File: src/rtl/bcd_entry_pkg.sv
// Shared types, constants and the reverse double-dabble step for bcd_entry.
package bcd_entry_pkg;

  typedef enum logic [1:0] {
    IDLE    = 2'd0,
    CONVERT = 2'd1,
    DONE    = 2'd2
  } state_e;

  localparam int BCD_DIGITS = 3;
  localparam int BIN_W      = 10;
  localparam int OUT_W      = 8;
  localparam int CONV_ITERS = 10;
  localparam int SR_W       = BCD_DIGITS * 4 + BIN_W;

  // One reverse double-dabble iteration: shift right, then pull every
  // BCD nibble that reached 8 or more back down by 3 (4-bit modulo).
  function automatic logic [SR_W-1:0] rdd_step(input logic [SR_W-1:0] sr);
    logic [SR_W-1:0] t;
    t = sr >> 1;
    for (int d = 0; d < BCD_DIGITS; d++) begin
      if (t[BIN_W + 4*d + 3 -: 4] >= 4'd8)
        t[BIN_W + 4*d + 3 -: 4] = t[BIN_W + 4*d + 3 -: 4] - 4'd3;
    end
    return t;
  endfunction

endpackage

File: src/rtl/bcd_entry_btn_debounce.sv
// Button conditioner: 2-FF synchronizer, stability counter and a one-cycle
// event on each accepted press (rising edge of the stable level).
module btn_debounce #(
  parameter int DEBOUNCE_CYCLES = 100_000,
  parameter int CNT_W           = 17
) (
  input  logic clk,
  input  logic rst,
  input  logic btn,
  output logic evt
);

  localparam logic [CNT_W-1:0] CNT_LAST = CNT_W'(DEBOUNCE_CYCLES - 1);

  logic             sync1;
  logic             sync2;
  logic             stable;
  logic             stable_q;
  logic [CNT_W-1:0] cnt;

  // Synchronize, then accept a new level only after it has held long enough.
  always_ff @(posedge clk) begin
    if (rst) begin
      sync1    <= 1'b0;
      sync2    <= 1'b0;
      stable   <= 1'b0;
      stable_q <= 1'b0;
      cnt      <= '0;
    end else begin
      sync1    <= btn;
      sync2    <= sync1;
      stable_q <= stable;
      if (sync2 != stable) begin
        if (cnt == CNT_LAST) begin
          stable <= sync2;
          cnt    <= '0;
        end else begin
          cnt <= cnt + CNT_W'(1);
        end
      end else begin
        cnt <= '0;
      end
    end
  end

  // Only presses matter; releases are debounced but produce no event.
  assign evt = stable & ~stable_q;

endmodule

File: src/rtl/bcd_entry.sv
// Three-button decimal entry with BCD-to-binary conversion.
// Output handshake: value_valid is a one-cycle strobe with no ready; the
// consumer must capture value (held until the next good conversion) on it.
module bcd_entry
  import bcd_entry_pkg::*;
#(
  parameter int DEBOUNCE_CYCLES = 100_000,
  parameter int CNT_W           = 17
) (
  input  logic             clk,
  input  logic             rst,
  input  logic             btn_inc,
  input  logic             btn_sel,
  input  logic             btn_enter,
  output logic [11:0]      bcd,
  output logic [1:0]       digit_sel,
  output logic [OUT_W-1:0] value,
  output logic             value_valid,
  output logic             overflow,
  output logic             busy,
  output logic [1:0]       state_dbg
);

  localparam logic [3:0] ITER_LAST = 4'(CONV_ITERS - 1);

  logic inc_evt;
  logic sel_evt;
  logic enter_evt;

  state_e          state;
  state_e          state_d;
  logic [SR_W-1:0] sr;
  logic [3:0]      iter;
  logic            res_ovf;
  logic [3:0]      cur_nib;
  logic [3:0]      nxt_nib;
  logic [11:0]     bcd_inc;

  btn_debounce #(.DEBOUNCE_CYCLES(DEBOUNCE_CYCLES), .CNT_W(CNT_W)) u_db_inc (
    .clk(clk), .rst(rst), .btn(btn_inc), .evt(inc_evt)
  );
  btn_debounce #(.DEBOUNCE_CYCLES(DEBOUNCE_CYCLES), .CNT_W(CNT_W)) u_db_sel (
    .clk(clk), .rst(rst), .btn(btn_sel), .evt(sel_evt)
  );
  btn_debounce #(.DEBOUNCE_CYCLES(DEBOUNCE_CYCLES), .CNT_W(CNT_W)) u_db_enter (
    .clk(clk), .rst(rst), .btn(btn_enter), .evt(enter_evt)
  );

  // Result above 255 cannot be presented on the 8-bit value bus.
  assign res_ovf = |sr[BIN_W-1:OUT_W];

  // Selected digit incremented with 9 -> 0 wrap, other digits untouched.
  always_comb begin
    cur_nib = 4'd0;
    bcd_inc = bcd;
    case (digit_sel)
      2'd0:    cur_nib = bcd[3:0];
      2'd1:    cur_nib = bcd[7:4];
      default: cur_nib = bcd[11:8];
    endcase
    nxt_nib = (cur_nib >= 4'd9) ? 4'd0 : cur_nib + 4'd1;
    case (digit_sel)
      2'd0:    bcd_inc[3:0]  = nxt_nib;
      2'd1:    bcd_inc[7:4]  = nxt_nib;
      default: bcd_inc[11:8] = nxt_nib;
    endcase
  end

  // State register.
  always_ff @(posedge clk) begin
    if (rst) state <= IDLE;
    else     state <= state_d;
  end

  // Next state and the status strobes that depend only on state.
  always_comb begin
    state_d     = state;
    busy        = 1'b0;
    value_valid = 1'b0;
    case (state)
      IDLE:    if (enter_evt) state_d = CONVERT;
      CONVERT: begin
        busy = 1'b1;
        if (iter == ITER_LAST) state_d = DONE;
      end
      DONE: begin
        value_valid = ~res_ovf;
        state_d     = IDLE;
      end
      default: state_d = IDLE;
    endcase
  end

  assign state_dbg = state;

  // Digit editing in IDLE (enter > sel > inc), conversion and result capture.
  always_ff @(posedge clk) begin
    if (rst) begin
      bcd       <= '0;
      digit_sel <= '0;
      sr        <= '0;
      iter      <= '0;
      value     <= '0;
      overflow  <= 1'b0;
    end else begin
      case (state)
        IDLE: begin
          if (enter_evt) begin
            sr   <= {bcd, {BIN_W{1'b0}}};
            iter <= '0;
          end else if (sel_evt) begin
            digit_sel <= (digit_sel == 2'd2) ? 2'd0 : digit_sel + 2'd1;
          end else if (inc_evt) begin
            bcd <= bcd_inc;
          end
        end
        CONVERT: begin
          sr   <= rdd_step(sr);
          iter <= iter + 4'd1;
        end
        DONE: begin
          if (!res_ovf) value <= sr[OUT_W-1:0];
          overflow <= res_ovf;
        end
        default: ;
      endcase
    end
  end

endmodule

File: config.mk
export PLATFORM = ihp-sg13g2
export DESIGN_NAME = bcd_entry
export DESIGN_NICKNAME = d
export VERILOG_FILES = /design/src/rtl/bcd_entry_pkg.sv /design/src/rtl/bcd_entry_btn_debounce.sv /design/src/rtl/bcd_entry.sv
export SDC_FILE = /design/constraint.sdc
export NUM_CORES = 1
export LEC_CHECK = 0
export BUFFER_PORTS_ARGS = -buffer_cell sg13g2_buf_2
export CAP_MARGIN = 30
export CORE_MARGIN = 18
export CORE_UTILIZATION = 40
export CTS_BUF_LIST = sg13g2_buf_16
export DETAILED_ROUTE_END_ITERATION = 16
export PLACE_DENSITY = 0.65
export SLEW_MARGIN = 20
export SYNTH_ARGS = -nofsm -noshare
export SYNTH_HDL_FRONTEND = slang
export SYNTH_HIERARCHICAL = 1
export SYNTH_SLANG_ARGS = --single-unit
export TNS_END_PERCENT = 1
File: constraint.sdc
create_clock -name clk -period 1.3 [get_ports clk]
set_input_delay 0.13 -clock clk [delete_from_list [all_inputs] [get_ports clk]]
set_output_delay 0.13 -clock clk [all_outputs]
set_load 0.01 [all_outputs]
### Yosys cells after proc, flatten, opt, wreduce, memory -nomap -nowiden

Cells that the tools add are included.

| cells by class | value |
|---|---|
| eq/ne operators | 13 |
| $add $sub $neg | 9 |
| order comparisons | 4 |
| reductions and logical operators | 18 |
| multiplexer cells | 15 |
| bitwise logic cells | 13 |

Operators by type and width:

| cell | number |
|---|---|
| 17-bit by 1-bit adder with 17-bit output (second input constant) | 3 |
| 17-bit equality test (second input constant) | 3 |
| 22-bit one-hot mux with 2 select lines | 1 |
| 22-bit 2-to-1 mux | 1 |
| 4-bit 2-to-1 mux | 5 |
| 4-bit one-hot mux with 2 select lines | 2 |
| 5-bit AND reduction | 3 |
| 4-bit greater-or-equal comparator (second input constant) | 3 |
| 2-bit AND reduction | 6 |
| 1-bit NOT | 10 |
| 3-bit OR reduction | 3 |
| 4-bit by 1-bit adder with 4-bit output (second input constant) | 2 |
| 4-bit by 2-bit subtractor with 4-bit output (second input constant) | 2 |
| 2-bit 2-to-1 mux | 3 |
| 2-bit by 1-bit equality test with 1-bit output (second input constant) | 2 |
| 2-bit equality test (second input constant) | 2 |
| 4-bit equality test (second input constant) | 1 |
| 3-bit by 4-bit greater-or-equal comparator with 1-bit output (second input constant) | 1 |
| 2-bit logical NOT | 2 |
| 2-bit inequality test (second input constant) | 2 |
| 2-bit one-hot mux with 2 select lines | 1 |
| 2-bit OR reduction | 2 |
| 3-bit by 2-bit subtractor with 4-bit output (second input constant) | 1 |
| 1-bit AND | 3 |
| other kinds (5) | 8 |

| storage, ports and cells | value |
|---|---|
| register bits | 114 |
| input bits | 5 |

### Longest topological paths before layout

| depth | value |
|---|---|
| depth in word-level cells | 4 |
| depth in mapped cells | 8 |

### Modules after synthesis

Netlist, hierarchy kept.

By module, submodules not included:

| module | seq. area each (um2) | area an instance (um2) | instances | cells an instance |
|---|---|---|---|---|
| bcd_entry | 2498.4 | 4702.1 | 1 | 284 |
| btn_debounce at u_db_enter ... | 1028.8 | 1861.6 | 2 | 98 |
| btn_debounce at u_db_sel | 1028.8 | 1861.6 | 1 | 102 |

### Least setup slack after synthesis

OpenSTA, ideal clock, no wires.

| timing path | value |
|---|---|
| path type | flip-flop to flip-flop |
| start | register digit_sel[0] |
| end | register bcd[10] |
| setup slack | 0.208 ns |
| stages on the path, launching flop included | 7 |
| arrival | 0.971 ns |
| path through | dfrbpq_1 > buf_8 > mux2_2 > mux2_2 > nand2_1 > mux2_1 > mux2_1 |

| between the ends | value |
|---|---|
| word-level cells in the longest chain between the ends | 4 |
| elaborated cells between the ends (all ways) | 9 |
| classes of those cells | add/sub: 1; order compare: 1; eq/ne: 1; mux: 2; bitwise: 1; reduce/logical: 3 |

RTL lines:

| element | RTL line | RTL |
|---|---|---|
| from (decl) | bcd_entry.sv:16 | `output logic [1:0] digit_sel,` |
| from (signal assigned) | bcd_entry.sv:112 | `digit_sel <= (digit_sel == 2'd2) ? 2'd0 : digit_sel + 2'd1;` |
| 2-bit by 1-bit equality test with 1-bit output / 2-bit logical NOT (equally long branches) | bcd_entry.sv:56, bcd_entry.sv:62 |  |
| 4-bit one-hot mux with 2 select lines / 2-bit OR reduction (equally long branches) | -- |  |
| 4-bit by 1-bit adder with 4-bit output (tied with other cells) | bcd_entry.sv:61 | `nxt_nib = (cur_nib >= 4'd9) ? 4'd0 : cur_nib + 4'd1;` |
| 4-bit 2-to-1 mux / 5-bit AND reduction (equally long branches) | -- |  |
| to (signal assigned) | bcd_entry.sv:114 | `bcd <= bcd_inc;` |
| to (decl) | bcd_entry.sv:15 | `output logic [11:0] bcd,` |

Parallel ways exist; a longest one is shown, timed or not.
A chain may end at the register's enable or synchronous reset.

### Worst setup path after layout

| timing path | value |
|---|---|
| start | register digit_sel[0] |
| end | register bcd[11] |

The elaborated chain is that of the path after synthesis.

==> flow_summary.toml <==
[hold_path]
hold_end = "u_db_inc/stable$_SDFFE_PP0P_"
hold_class = "primary input to flop"
whs_path_depth = 3
hp-start = "rst"

[detailed_routing]
route.metal4.wl_um = 500
dr_total_vias = 4472
vias_per_cell = 5.569
drc = 0
route.metal3.wl_mm = 6.957
wl_metal2_mm = 9.437
wl_per_cell_um = 21.04
dr.pass1.iters = 4
drtAntennaViolNets = 0
drtIter0Drc = 240
wirelength_mm = 16.89
top_layer = "Metal4"

[cts]
numCtsBuffers = 49
clockBufferDepth = 3
htree_num_levels = 5
clkTransAtPathRegs_ps = 20
clock-root-buffer = "buf_16"
clkSinkCount = 114
clkLatencyLatePin_ps = 280
cts_tree = "done"
cts_setup_buffers = 0

[global_routing]
grt_pass1_wl_mm = 28.25
grt_pass1_vias = 4622
grt_usage_pct = 6.191
grt_max_degree = 17
grt_overflow_total = 0
antenna_found_initial = 0

[layout]
syn2layout_area_growth_pct = 33.23
drive_above_1_share_pct = 13.08
utilization_pct = 54.01
fill_cells = 1341
antenna-diode-count = 0
finalNetCount = 796

[die]
coreArea_mm2 = 0.02538
tap_cells = 0
rows = 42
design.die.area_mm2 = 0.03856
die_h_um = 196.4
start_util_pct = 40.54
die_width_um = 196.4
ios = 32

[critical_path]
path_class = "flop to flop"
rrSetupSlack_ps = 90
reg2reg_to = "bcd[11]$_SDFFE_PP0P_"
cp-start-kind = "flop"
rr_startpoint = "digit_sel[0]$_SDFFE_PP0P_"
crit_required_ps = 1450
worst-path-max-fanout = 8
ff2ff_path_depth = 5
end_kind = "flop"
cp.arrival_ps = 1360

[yosys]
avgSynthCellArea_um2 = 17.68
syn_area_mm2 = 0.01029
synth_area_leaders = "dfrbpq_1, nor2_1, xnor2_1"
synth-seq-cells = 114
yosysTopAreaCell = "dfrbpq_1"
ys_seq_area_share_pct = 54.29
synthDistinctLibCells = 37
synth_top_cell_area_share_pct = 54.29
syn_inst = 582
ys_warn_count = 6

[power_and_ir_drop]
ir_worst_vdd_mv = 17.80
p_leak_nw = 831.1
pwr_density_cell_mw_per_mm2 = 879.2

[placed_design]
io_buffers = 31
dp_hpwl_mm = 12.30
finalWeightedCongestion = 0.4795

[timing]
worst_pin_slew_ps = 301.6
fin_setup_tns_ps = 0
period_minus_slack_ps = 1213
setup_viol_count_final = 0
slew_headroom_pct = 87.97
maxSlewViolCount = 0
finalCritPeriodShare_pct = 93.34
finClkSkew_ps = 7.045
fmax_mhz = 824.1
rsz0062_at_grt = "false"
hold_viol = 0
drv_fanout = 1

[status]
status = "finished, violations left"
violations = "max-fanout violations"

[flow_run]
drv_cap = 0
## cells in the mapped netlist, drive strengths merged
cell type / instances
a21o: 4
a21oi: 33
a221oi: 2
a22oi: 23
and2: 5
and3: 3
and4: 6
buf: 25
dfrbpq: 114
inv: 24
mux2: 15
nand2: 44
nand2b: 8
nand3: 23
nand3b: 3
nand4: 25
nor2: 84
nor2b: 26
nor3: 16
nor4: 14
o21ai: 21
or2: 3
or3: 6
or4: 3
tiehi: 4
xnor2: 25
xor2: 23
## kinds of logic after synthesis
| family | synth area share, % |
|---|---|
| AND/OR/NAND/NOR | 23.21 |
| flip-flops | 54.29 |
| AO/OA/AOI/OAI | 8.052 |
| buffers and inverters | 4.656 |
| XOR/XNOR | 6.773 |
| multiplexers | 2.734 |
| other | 0.2822 |
## metrics by stage
step                      worst slack, ps  area (µm²)  std cells  total power [mW]  hold slack, ps
after floorplan                     207.6       11090        692             4.876           182.8
after global placement              105.9       11350        737             4.893           249.0
after detailed placement            102.8       11350        737             4.895           253.1
after CTS                           49.12       13680        802             12.11           4.659
after global routing                9.184       13710        803             12.34           136.3
final                               86.57       13710        803             12.05           118.7
## final cells by class
type / instances / area, µm² / share of cell area, %
flip-flops and latches: 114 / 5585 / 40.75
multi-input cells: 415 / 4200 / 30.65
clock buffers: 49 / 2223 / 16.22
tie cells: 114 / 827.4 / 6.037
repair buffers: 73 / 658.6 / 4.805
inverters: 24 / 136.1 / 0.9928
clock inverters: 14 / 76.20 / 0.5560
## worst max path at each step
| stage | cells after the start | endpoint | start |
|---|---|---|---|
| finish | 5 | bcd[11]$_SDFFE_PP0P_ | digit_sel[0]$_SDFFE_PP0P_ |
| global route | 4 | busy | state_dbg[1]$_SDFFE_PP0P_ |
| CTS | 4 | busy | state_dbg[1]$_SDFFE_PP0P_ |
| detailed placement | 5 | bcd[11]$_SDFFE_PP0P_ | digit_sel[0]$_SDFFE_PP0P_ |
| global placement | 5 | bcd[2]$_SDFFE_PP0P_ | digit_sel[0]$_SDFFE_PP0P_ |
| floorplan | 6 | bcd[10]$_SDFFE_PP0P_ | digit_sel[0]$_SDFFE_PP0P_ |
## worst max-delay path, stage by stage, from the launching register on
cell	delay [ps]
dfrbpq_1	290
mux2_1	220
o21ai_1	180
and4_1	240
nor3_1	60
nor3_1	110
## cells in the final DEF, fill, tap and decap left out, types with 26 or more instances in the layout
cell        n
nor2_1     84
a21oi_1    32
tiehi     114
buf_16     49
nand2_1    44
dfrbpq_1  114
buf_2      38
nor2b_1    26
inv_1      35
buf_1      30
## layer usage
layer   vias up  GRT usage, %
Metal1     2416             -
Metal2     1969         16.72
Metal5        -             0
Metal3       87         8.783
Metal4        0        0.2310
## repair_timing
item | CTS | global route
resized for setup | 1 | 3
hold endpoints to repair | 2 | 1
gates cloned | 0 | 0
hold buffers | 2 | 1
pin swaps | 0 | 1
setup endpoints to repair | 1 | 4
## state kept, by name, indices dropped and copies added, names as in the netlist, 2 cells and up
signal,count
sr,22
u_db_enter/cnt,17
u_db_inc/cnt,17
u_db_sel/cnt,17
bcd,12
value,8
iter,4
digit_sel,2
state_dbg,2
## where the power goes
part | internal, mW | switching, mW
sequential | 4.77 | 0.00412
clock | 5.48 | 1.70
combinational | 0.0272 | 0.0721
Power figures use the tool's default switching activity.
